--- config.mk ---
export PLATFORM = ihp-sg13g2
export DESIGN_NAME = mem_port_arbiter
export DESIGN_NICKNAME = d
export VERILOG_FILES = /design/src/rtl/mem_port_arbiter.sv
export SDC_FILE = /design/constraint.sdc
export NUM_CORES = 1
export LEC_CHECK = 0
export ABC_CLOCK_PERIOD_IN_PS = 900
export BUFFER_PORTS_ARGS = -buffer_cell sg13g2_buf_2
export CORE_UTILIZATION = 29
export CTS_CLUSTER_DIAMETER = 80
export DETAILED_ROUTE_END_ITERATION = 12
export PLACE_DENSITY = 0.82
export SYNTH_ARGS = -nofsm -noshare
export SYNTH_HDL_FRONTEND = slang
export SYNTH_SLANG_ARGS = --single-unit
export TNS_END_PERCENT = 30
--- constraint.sdc ---
create_clock -name clk_i -period 0.9 [get_ports clk_i]
set_input_delay 0.045 -clock clk_i [delete_from_list [all_inputs] [get_ports clk_i]]
set_output_delay 0.045 -clock clk_i [all_outputs]
set_load 0.1 [all_outputs]
--- src/rtl/mem_port_arbiter.sv ---
// Shares one pipelined memory port between instruction fetch and the datapath, tagging
// in-flight reads so returning data is routed back to the requester that issued them.
module mem_port_arbiter #(
    parameter int unsigned ADDR_W     = 16,
    parameter int unsigned RDATA_W    = 24,
    parameter int unsigned WDATA_W    = 8,
    parameter int unsigned MEM_LAT    = 1,
    parameter int unsigned STARVE_MAX = 4
) (
    input  logic               clk_i,
    input  logic               rst_i,
    input  logic               if_req_i,
    input  logic [ADDR_W-1:0]  if_addr_i,
    output logic               if_gnt_o,
    output logic               if_rvalid_o,
    output logic [RDATA_W-1:0] if_rdata_o,
    input  logic               if_flush_i,
    input  logic               dp_req_i,
    input  logic               dp_we_i,
    input  logic [ADDR_W-1:0]  dp_addr_i,
    input  logic [WDATA_W-1:0] dp_wdata_i,
    output logic               dp_gnt_o,
    output logic               dp_rvalid_o,
    output logic [RDATA_W-1:0] dp_rdata_o,
    output logic [ADDR_W-1:0]  mem_addr_o,
    output logic               mem_we_o,
    output logic [WDATA_W-1:0] mem_wdata_o,
    input  logic [RDATA_W-1:0] mem_rdata_i,
    output logic               busy_o
);
    localparam logic [3:0] StarveMax = 4'(STARVE_MAX);

    logic [3:0]         starve_q, starve_d;
    logic [MEM_LAT-1:0] vld_q, vld_d;
    logic [MEM_LAT-1:0] own_if_q, own_if_d;
    logic [MEM_LAT-1:0] vld_live;
    logic               push;

    // Datapath wins unless fetch has already lost STARVE_MAX cycles in a row.
    always_comb begin
        if_gnt_o = 1'b0;
        dp_gnt_o = 1'b0;
        if (!rst_i) begin
            if_gnt_o = if_req_i & (~dp_req_i | (starve_q == StarveMax));
            dp_gnt_o = dp_req_i & ~if_gnt_o;
        end
    end

    always_comb begin
        starve_d = 4'd0;
        if (if_req_i && !if_gnt_o) begin
            starve_d = (starve_q == StarveMax) ? starve_q : starve_q + 4'd1;
        end
    end

    always_comb begin
        mem_addr_o  = '0;
        mem_we_o    = 1'b0;
        mem_wdata_o = '0;
        if (if_gnt_o) begin
            mem_addr_o = if_addr_i;
        end else if (dp_gnt_o) begin
            mem_addr_o  = dp_addr_i;
            mem_we_o    = dp_we_i;
            mem_wdata_o = dp_wdata_i;
        end
    end

    // Flush kills fetch-owned stages now, including the one being delivered this cycle.
    always_comb begin
        vld_live    = vld_q & ~(own_if_q & {MEM_LAT{if_flush_i}});
        push        = if_gnt_o | (dp_gnt_o & ~dp_we_i);
        vld_d       = '0;
        own_if_d    = '0;
        vld_d[0]    = push & ~(if_gnt_o & if_flush_i);
        own_if_d[0] = if_gnt_o;
        for (int i = 1; i < MEM_LAT; i++) begin
            vld_d[i]    = vld_live[i-1];
            own_if_d[i] = own_if_q[i-1];
        end
    end

    always_comb begin
        if_rvalid_o = ~rst_i & vld_live[MEM_LAT-1] & own_if_q[MEM_LAT-1];
        dp_rvalid_o = ~rst_i & vld_live[MEM_LAT-1] & ~own_if_q[MEM_LAT-1];
        if_rdata_o  = rst_i ? '0 : mem_rdata_i;
        dp_rdata_o  = rst_i ? '0 : mem_rdata_i;
        busy_o      = ~rst_i & (|vld_live);
    end

    always_ff @(posedge clk_i) begin
        if (rst_i) begin
            starve_q <= 4'd0;
            vld_q    <= '0;
            own_if_q <= '0;
        end else begin
            starve_q <= starve_d;
            vld_q    <= vld_d;
            own_if_q <= own_if_d;
        end
    end

endmodule
Word-level counts from Yosys, hierarchy flattened
Index checks and enable logic that the tools add are counted.

Bitwise operators: 20. Eq/ne operators: 1. $add $sub $neg: 1. Shift operators: 0. Reductions and logical operators: 3. $lt $le $gt $ge: 0. Multiplexer cells: 9. Multipliers: 0. Divide/modulo/power cells: 0.

Operators with widths (count): 16-bit 2-to-1 mux (2); 24-bit 2-to-1 mux (1); 8-bit 2-to-1 mux (2); 1-bit bitwise AND (10); 1-bit NOT (8); 4-bit by 1-bit adder with 4-bit output (second input constant) (1); 4-bit by 3-bit == test with 1-bit output (second input constant) (1); 1-bit 2-to-1 mux (4); 1-bit bitwise OR (2); 2-bit OR reduction (1); 1-bit logical AND (1); 1-bit zero test (1).

Logic and storage cells: 37. Memory bits (read-only): 0. Memories kept: 0. Register bits: 6. Bits in latches: 0. Bits in writable memories: 0.

Logic depth before layout (Yosys ltp)
Gate-level depths: netlist of the first run.

Depth in word-level cells: 9. Mapped depth: 6.

Worst setup path before layout of the first run
Ideal clock, no wire load.

Path kind: input -> output. Start: in rst_i. End: out if_rdata_o[0]. Setup slack: -0.573 ns. Stages: 4. Path buffers: 3. Data arrival time: 1.428 ns. Cells stage by stage: buf_1 buf_1 nor2b_1 buf_1.

Cells in the longest elaborated chain, start to end: 1.

Ends and longest elaborated chain: start, declared (RTL line 11) `input logic rst_i,`; 24-bit 2-to-1 mux; end, declared (RTL line 16) `output logic [RDATA_W-1:0] if_rdata_o,`.

Every way passes these cells.

Worst setup path in the final report of the first run
Start: reg starve_q[3]. End: out mem_addr_o[12].

Cells in the longest elaborated chain, start to end: 8. Elaborated cells on any way between the ends: 9. Those cells by class: 1 x eq/ne; 4 x mux; 4 x bitwise.

Ends and longest elaborated chain: start, declared (RTL line 33) `logic [3:0] starve_q, starve_d;`; start signal, assigned (RTL line 97) `starve_q <= starve_d;`; 4-bit by 3-bit == test with 1-bit output (*) (RTL line 44) `if_gnt_o = if_req_i & (~dp_req_i | (starve_q == StarveMax));`; 1-bit bitwise OR (*) (RTL line 44); 1-bit bitwise AND (*) (RTL line 44); 1-bit NOT (RTL line 45) `dp_gnt_o = dp_req_i & ~if_gnt_o;`; 1-bit bitwise AND (RTL line 45); 1-bit 2-to-1 mux (RTL line 43) `if (!rst_i) begin`; 16-bit 2-to-1 mux (RTL line 62) `end else if (dp_gnt_o) begin`; 16-bit 2-to-1 mux (*) (RTL line 60) `if (if_gnt_o) begin`; end, declared (RTL line 25) `output logic [ADDR_W-1:0] mem_addr_o,`.

Every way passes the cells marked *; elsewhere a longest branch is shown, timed or not.

==> results of run 1 <==
## worst max-delay path by stage
| stage | start | to | slack (ns) |
|---|---|---|---|
| final | starve_q[3] | mem_addr_o[12] | -0.47 |
| after global routing | starve_q[3] | mem_addr_o[12] | -0.52 |
| after global placement | starve_q[1] | mem_addr_o[2] | -0.09 |
| after detailed placement | starve_q[3] | mem_addr_o[7] | -0.19 |
| after floorplan | starve_q[1] | mem_wdata_o[0] | -0.22 |
| after CTS | starve_q[1] | mem_addr_o[7] | -0.35 |
## routing by layer
metal / share of wire (%) / vias to the layer above
Metal4: 8.8 / 0
Metal2: 58 / 922
Metal3: 33 / 146
Metal1: - / 799
Metal5: 0 / -
## metrics by stage
step | cell area [µm²] | setup TNS [ns] | instances | utilization (%) | total power, W
after floorplan | 2261 | -6.702 | 161 | - | 0.001250
after global placement | 4806 | -1.826 | 304 | 89.37 | 0.001730
after detailed placement | 4806 | -3.822 | 304 | 89.37 | 0.001766
after CTS | 4895 | -7.907 | 310 | 91.03 | 0.001968
after global routing | 4903 | -12.19 | 310 | 91.16 | 0.002042
final | 4903 | -10.30 | 310 | 91.16 | 0.001995
## state kept, by name, summed over array words and instances (netlist names)
register,flops
starve_q,4
own_if_q,1
vld_q,1
## final cells by class
cell class              instances  area [µm²]  share of cell area [%]
multi-input cells             109        1203                   24.54
clock buffers                   3       43.55                  0.8882
inverters                       2       10.89                  0.2221
repair buffers                184        3304                   67.39
flip-flops and latches          6       297.6                   6.070
tie cells                       6       43.55                  0.8882
## synth_stat cells
library cell | number | area, µm²
xor2_1 | 1 | 14.52
nor2b_1 | 25 | 226.8
o21ai_1 | 2 | 18.14
inv_1 | 2 | 10.89
and2_1 | 11 | 99.79
buf_8 | 3 | 70.76
nand3b_1 | 2 | 25.40
a21oi_1 | 20 | 181.4
buf_4 | 2 | 29.03
nor2_1 | 5 | 36.29
nand4_1 | 1 | 10.89
buf_2 | 3 | 27.22
nand2_1 | 2 | 14.52
nor2_2 | 1 | 10.89
buf_1 | 30 | 217.7
nor3_1 | 2 | 18.14
xnor2_1 | 1 | 14.52
tiehi | 1 | 7.258
dfrbpq_1 | 6 | 293.9
or2_1 | 1 | 9.072
nand2b_1 | 2 | 18.14
nand3_1 | 33 | 299.4
## what timing repair did
| action | 4_1_cts | 5_1_grt |
|---|---|---|
| setup endpoints to repair | 29 | 32 |
| setup buffers | 3 | 0 |
| resized for setup | 13 | 2 |
| pin swaps | 16 | 5 |
| gates cloned | 0 | 0 |
| hold buffers | 0 | 0 |
## critical path, delay by kind of cell (launching register included)
kind / cells / cell delay [ns]
AOI/OAI and AO/OA: 2 / 0.34
buffers and inverters: 2 / 0.33
DFF: 1 / 0.19
and+or+nand+nor: 2 / 0.30
## cells by family (layout without fill, tap and decap cells)
| group | count (synthesis) | in the layout |
|---|---|---|
| AOI/OAI and AO/OA | 22 | 22 |
| xor gates and xnor gates | 2 | 2 |
| buffers and inverters | 40 | 189 |
| DFF | 6 | 6 |
| other | 1 | 6 |
| and+or+nand+nor | 85 | 85 |
## power by group
part | internal, W | total [W] | switching (W)
Clock | 0.000122 | 0.000203 | 0.0000810
Combinational | 0.000562 | 0.00142 | 0.000858
Sequential | 0.000368 | 0.000371 | 0.00000301
Total | 0.00105 | 0.00199 | 0.000942
==> results.cfg, run 1 <==
[sta]
fanout_violations = 0
drv_slew = 0
setup_ws_ns = -0.4709
period_share_pct = 152.3
grt_setup_unrepaired = true
fin_skew_ns = 0.003691
holdWs_ns = 0.1554
tightestPinTransition_ns = 0.2893
post-route-min-period_ns = 1.371
relSlewSlack_pct = 88.46
finalHoldViolCount = 0
fmax_mhz = 729.4
setup_viol = 30

[status]
status = complete, but fails checks
failed_checks = setup timing

[layout]
fin_nets = 382
layout_commonest_cell = buf_2
final_cell_mix = 111 x buf_2, 46 x buf_16, 33 x nand3_1, 25 x buf_1, 24 x nor2b_2
diodes = 0
drive_gt1_share_pct = 69.68
final.fill_count = 115
areaGrowthSynthToFinish_pct = 196.3

[clocking]
cts_tree = done
clkSinkCount = 6
htreeDepth = 1
clock_latency_ns = 0.17
clk_pin_slew_ns = 0.04
cts_buffers = 3
clockBufferDepth = 2
clockRootBuffer = buf_4

[drt]
drtIter0Drc = 334
vias = 1867
antenna_left = 0
first_pass_iters = 4
wirelength_um = 12150
wl_metal2_um = 7069
route.metal3.wl_um = 4006
drc = 0
viasPerCell = 6.023
wl_metal4_um = 1074
routedWlPerCell_um = 39.19

[synth]
muxShareOfSynthArea_pct = 0
yosysUniqueCellTypes = 22
synth_xor_area_share_pct = 1.754
synth_area_um2 = 1655
syn_avg_cell_area_um2 = 10.61
synthCells = 156
ys_ff_latch = 6
synth_comb_area_leader = simple AND/OR/NAND/NOR gates
synth-compound-area-share_pct = 12.06
yosysWarnings = 1
yosysSeqAreaShare_pct = 17.76
synth_simple_gate_area_share_pct = 46.49

[setup_path]
cp_data_arrival_time_ns = 1.33
start_kind = flop
r2r_start = starve_q[3]
crit_slowest_cell = buf_1
r2r_slack_ns = -0.23
crit_chain = or2_1, o21ai_1, buf_1, nand3_1, a21oi_2, buf_16
endpoint_kind = output pin
criticalPathCategory = flop to output pin
timing.rr.end = own_if_q
crit_fanout = 5
worst_ep_required_time_ns = 0.85
reg2regPathDepth = 6
cpPeakStageDelay_ns = 0.20

[global_route]
use_metal3_pct = 12.79
grt_pass1_vias = 1621
metal2_usage_pct = 35.79
grt_pass1_wl_um = 15000
metal4_usage_pct = 1.853
grt_overflow = 0
top_usage_layer = Metal2
grt_max_degree = 9
antenna_found_initial = 0
grt_use_total_pct = 11.76

[worst_hold_path]
min-delay-start = if_flush_i
hp-class = input port to flop
hold-path-endpoint = vld_q
min_path_cells = 3

[floorplanning]
start_util_pct = 30.77
tap-cell-count = 0
fp.dieW_um = 110.5
dieArea_um2 = 12220
num_io_pins = 148
die_y_um = 110.5
core_area_um2 = 5378
row_count = 19

[run]
max_cap_viol_count = 0

[power]
power-per-cell-area_nw_per_um2 = 406.9
p_leak_nw = 130.4
ir_worst_vdd_uv = 3288

[placed_design]
place.gp.congestion = 0.5173
place_ws_ns = -0.1926
dp_hpwl_um = 9525
portBuffers = 147
No activity file was read; power rests on OpenSTA's default activity.
==> run 2: changes to the inputs <==
--- a/config.mk
+++ b/config.mk
@@ -7,10 +7,10 @@
 export LEC_CHECK = 0
 export ABC_CLOCK_PERIOD_IN_PS = 900
 export BUFFER_PORTS_ARGS = -buffer_cell sg13g2_buf_2
-export CORE_UTILIZATION = 29
+export CORE_UTILIZATION = 30
 export CTS_CLUSTER_DIAMETER = 80
 export DETAILED_ROUTE_END_ITERATION = 12
-export PLACE_DENSITY = 0.82
+export PLACE_DENSITY = 0.85
 export SYNTH_ARGS = -nofsm -noshare
 export SYNTH_HDL_FRONTEND = slang
 export SYNTH_SLANG_ARGS = --single-unit
==> run 2 against run 1 <==
  * The run still ends with setup timing unresolved
  * Worst setup slack better by 0.10 ns
  * Sequential share of layout area is 0.31 points higher
  * Non-clock buffer count is 3 lower
  * Sequential power hardly changed
==> results.cfg, run 2 (synthesis gave the netlist of run 1 again) <==
[status]
status = complete, but fails checks
failed_checks = setup timing

[sta]
drv_slew = 0
fin_skew_ns = 0.00008221
finalHoldViolCount = 0
tightestPinTransition_ns = 0.2363
relSlewSlack_pct = 90.58
post-route-min-period_ns = 1.271
setup_viol = 29
setup-tns-final_ns = -8.233
fanout_violations = 0
period_share_pct = 141.2
setup_ws_ns = -0.3707
grt_setup_unrepaired = true
fmax_mhz = 787.0

[floorplanning]
tap-cell-count = 0
num_io_pins = 148
dieArea_um2 = 11940
core_area_um2 = 5309
die_y_um = 109.3
fp.dieW_um = 109.3
row_count = 19
start_util_pct = 31.17

[setup_path]
cp_data_arrival_time_ns = 1.23
crit_slowest_cell = dfrbpq_1
crit_fanout = 6
endpoint_kind = output pin
worst_ep_required_time_ns = 0.85
criticalPathCategory = flop to output pin
start_kind = flop
crit_chain = or2_1, o21ai_1, buf_2, nand3_1, a21oi_2, buf_16
r2r_slack_ns = -0.06
cpPeakStageDelay_ns = 0.18

[drt]
first_pass_iters = 4
route.metal3.wl_um = 3126
wirelength_um = 8761
routedWlPerCell_um = 28.54
antenna_left = 0
viasPerCell = 4.964
wl_metal4_um = 210
drtIter0Drc = 149
wl_metal2_um = 5424
vias = 1524
drc = 0

[clocking]
htreeDepth = 1
cts_buffers = 3
clockBufferDepth = 2
clkSinkCount = 6
cts_tree = done
hold_buffers = 0
clk_pin_slew_ns = 0.03
clockRootBuffer = buf_4
clock_latency_ns = 0.16

[global_route]
grt_pass1_wl_um = 12750
grt_pass1_vias = 1540
grt_overflow = 0
antenna_found_initial = 0
grt_use_total_pct = 9.875
grt_max_degree = 9

[run]
max_cap_viol_count = 0

[power]
fin_total_pwr_w = 0.001879
ir_worst_vdd_uv = 2994
p_leak_nw = 127.7
power-per-cell-area_nw_per_um2 = 408.1

[layout]
areaGrowthSynthToFinish_pct = 178.3
multiInputGateArea_um2 = 1207
regArea_um2 = 293.9
fin_nets = 379
final_cell_mix = 118 x buf_2, 38 x buf_16, 33 x nand3_1, 24 x nor2b_2, 22 x buf_1
drive_gt1_share_pct = 70.36
diodes = 0
utilization_pct = 86.74
layout_commonest_cell = buf_2
largest_reg_flops = 4
top_regs = starve_q: 4 flops, own_if_q: 1 flops, vld_q: 1 flops
largest-register = starve_q
final.fill_count = 159

[placed_design]
dp_hpwl_um = 7870
place.gp.congestion = 0.5956
portBuffers = 147

[worst_hold_path]
hp-class = input port to flop
run 2: changes by cell type in the layout (fill, tap and decap cells not counted), sizes merged:
cell | previous run | this run
buf | 187 | 184
run 2: final timing paths:
kind	cells after the start	startpoint	to
setup / recovery	6	starve_q[3]	mem_addr_o[9]
hold / removal	3	dp_req_i	vld_q
setup reg to reg	6	starve_q[3]	own_if_q
hold reg to reg	3	starve_q[0]	starve_q[2]
run 2: routing by layer:
metal / up-vias / track usage (%) / part of all wire, %
Metal3: 43 / 12.48 / 36
Metal4: 0 / 0 / 2.4
Metal5: - / 0 / 0
Metal1: 793 / - / -
Metal2: 688 / 29.42 / 62
run 2: through the flow:
stage | instances | instance area (µm²) | setup WS, ns | hold slack, ns
after floorplan | 161 | 2261 | -0.2192 | 0.1825
after global placement | 302 | 4518 | -0.09225 | 0.2765
final | 307 | 4605 | -0.3707 | 0.1132
after CTS | 306 | 4585 | -0.3250 | 0.1128
after detailed placement | 302 | 4518 | -0.1435 | 0.2811
after global routing | 307 | 4605 | -0.4213 | 0.1262
run 2: timing repair:
| item | CTS | global route |
|---|---|---|
| setup buffers | 1 | 1 |
| pin swaps | 9 | 9 |
| endpoints found under the setup margin | 29 | 37 |
| resized for setup | 9 | 5 |
run 2: critical path: cells and delay by family, from the launching register on:
| kind | cells | cell delay [ns] |
|---|---|---|
| compound gates | 2 | 0.32 |
| flops | 1 | 0.18 |
| simple gates | 2 | 0.27 |
| buf+inv | 2 | 0.30 |
run 2: final cells by class:
cell class	count	share of cell area, %
multi-input combinational	109	26.20
clock buffer	3	0.9456
sequential	6	6.383
inverter	2	0.2364
timing repair buffer	181	65.29
tie	6	0.9456
run 2: where the power goes:
part | switching, W | internal [W] | total [W]
logic | 0.000809 | 0.000508 | 0.00132
clock network | 0.0000711 | 0.000122 | 0.000193
registers | 0.00000175 | 0.000368 | 0.000370
total | 0.000882 | 0.000997 | 0.00188
==> run 3: changes to the inputs <==
--- a/config.mk
+++ b/config.mk
@@ -7,6 +7,7 @@
 export LEC_CHECK = 0
 export ABC_CLOCK_PERIOD_IN_PS = 900
 export BUFFER_PORTS_ARGS = -buffer_cell sg13g2_buf_2
+export CORE_ASPECT_RATIO = 1.25
 export CORE_UTILIZATION = 30
 export CTS_CLUSTER_DIAMETER = 80
 export DETAILED_ROUTE_END_ITERATION = 12
==> run 3 against run 2 <==
  * The flow still finishes with violations (setup timing)
  * Global-route usage is 0.21 points lower
  * Sequential share of layout area is 0.64 points higher
  * Cell count grew 0.65%
  * Sequential power barely moved
  * Hold slack got worse by 0.0026 ns
  * Critical path type unchanged
  * Largest cell class unchanged
==> results.cfg, run 3 (synthesis gave the netlist of run 1 again) <==
[global_route]
antenna_found_initial = 0
grt_pass1_wl_um = 12410
grt_pass1_vias = 1539
grt_max_degree = 9
grt_use_total_pct = 9.667
grt_overflow = 0

[power]
fin_total_pwr_w = 0.001790
p_leak_nw = 126.3
power-per-cell-area_nw_per_um2 = 420.1
ir_worst_vdd_uv = 6740

[layout]
fin_area_um2 = 4260
final.fill_count = 209
final_cell_mix = 125 x buf_2, 33 x nand3_1, 27 x buf_16, 24 x nor2b_2, 24 x buf_1
instances_no_fill = 309
largest-register = starve_q
fin_nets = 381
layout_commonest_cell = buf_2
top_regs = starve_q: 4 flops, own_if_q: 1 flops, vld_q: 1 flops
drive_gt1_share_pct = 70.55
areaGrowthSynthToFinish_pct = 157.5
largest_reg_flops = 4
diodes = 0

[setup_path]
worst_ep_required_time_ns = 0.85
crit_chain = or2_1, o21ai_1, buf_4, nand3_1, a21oi_2, buf_16
crit_fanout = 8
start_kind = flop
endpoint_kind = output pin
criticalPathCategory = flop to output pin
crit_slowest_cell = dfrbpq_2
cpPeakStageDelay_ns = 0.19
cp_data_arrival_time_ns = 1.16

[drt]
drtIter0Drc = 123
routedWlPerCell_um = 28.01
drc = 0
viasPerCell = 5.023
wirelength_um = 8654
first_pass_iters = 4
antenna_left = 0
vias = 1552

[placed_design]
dp_hpwl_um = 7814
portBuffers = 147
dp_cells = 302
post_dp_cell_area_um2 = 4133
place.gp.congestion = 0.6038

[floorplanning]
fp.dieW_um = 101.4
dieArea_um2 = 11970
tap-cell-count = 0
core_area_um2 = 5220
die_y_um = 118.0
start_util_pct = 31.70
num_io_pins = 148
row_count = 21

[sta]
grt_setup_unrepaired = true
fanout_violations = 0
setup_viol = 29
drv_slew = 0
period_share_pct = 133.9
setup-tns-final_ns = -6.549
fmax_mhz = 830.0
finalHoldViolCount = 0
tightestPinTransition_ns = 0.2222
fin_skew_ns = 0.0008756
relSlewSlack_pct = 91.14
post-route-min-period_ns = 1.205
holdWs_ns = 0.1106
setup_ws_ns = -0.3048

[clocking]
clk_pin_slew_ns = 0.03
clkSinkCount = 6
clockBufferDepth = 2
cts_buffers = 3
clockRootBuffer = buf_4
htreeDepth = 1
cts_tree = done
hold_buffers = 0
clock_latency_ns = 0.16

[worst_hold_path]
hp-class = input port to flop

[status]
status = complete, but fails checks
failed_checks = setup timing

[run]
max_cap_viol_count = 0
[run 3: cell count changes in the layout (fill, tap and decap cells not counted)]
cell      change
nand2_1       +1
nand2_2       -1
nor2_2        -1
buf_2         +7
buf_8         +2
nor2_1        +1
buf_1         +2
buf_4         +2
and2_2        +1
dfrbpq_1      -3
buf_16       -11
dfrbpq_2      +3
and2_1        -1
[run 3: repair_timing]
action / CTS / global route
setup buffers: 2 / 2
pin swaps: 17 / 10
endpoints found under the setup margin: 29 / 29
gates resized for setup: 18 / 1
[run 3: critical path, delay by kind of cell, from the launching register on]
kind,cells,cell delay [ns]
compound gates,2,0.29
buf+inv,2,0.29
simple gates,2,0.24
flops,1,0.19
[run 3: per-layer routing]
| metal | wire length (µm) | share of wire, % | up-vias | GRT usage, % |
|---|---|---|---|---|
| Metal1 | - | - | 799 | - |
| Metal2 | 5348 | 62 | 705 | 29.71 |
| Metal3 | 2885 | 33 | 48 | 11.68 |
| Metal4 | 421 | 4.9 | 0 | 0 |
| Metal5 | 0 | 0 | - | 0 |
[run 3: cell type report]
class	count	area [µm²]	area share, %
clock buffer	3	43.55	1.022
inverter	2	10.89	0.2555
multi-input combinational	109	1201	28.19
sequential	6	299.4	7.027
tie	6	43.55	1.022
timing repair buffer	183	2662	62.48
[run 3: metrics by stage]
step | utilization, % | setup WS, ns
final | 81.61 | -0.3048
after global routing | 81.61 | -0.4128
after CTS | 81.23 | -0.2807
after detailed placement | 79.18 | -0.1250
after global placement | 79.18 | -0.08986
after floorplan | - | -0.2192
[run 3: report_power, final]
group / switching, W / internal (W)
clock: 0.0000566 / 0.000121
combinational: 0.000797 / 0.000443
sequential: 0.00000211 / 0.000370
total: 0.000855 / 0.000934
[run 3: path summary, 6_finish.rpt]
kind	startpoint	end	slack, ns	cells past startpoint
worst min register to register	starve_q[0]	starve_q[2]	0.41	3
worst max-delay path	starve_q[1]	mem_addr_o[11]	-0.30	6
worst max register to register	starve_q[1]	own_if_q	-0.10	6
worst min-delay path	dp_we_i	vld_q	0.11	3
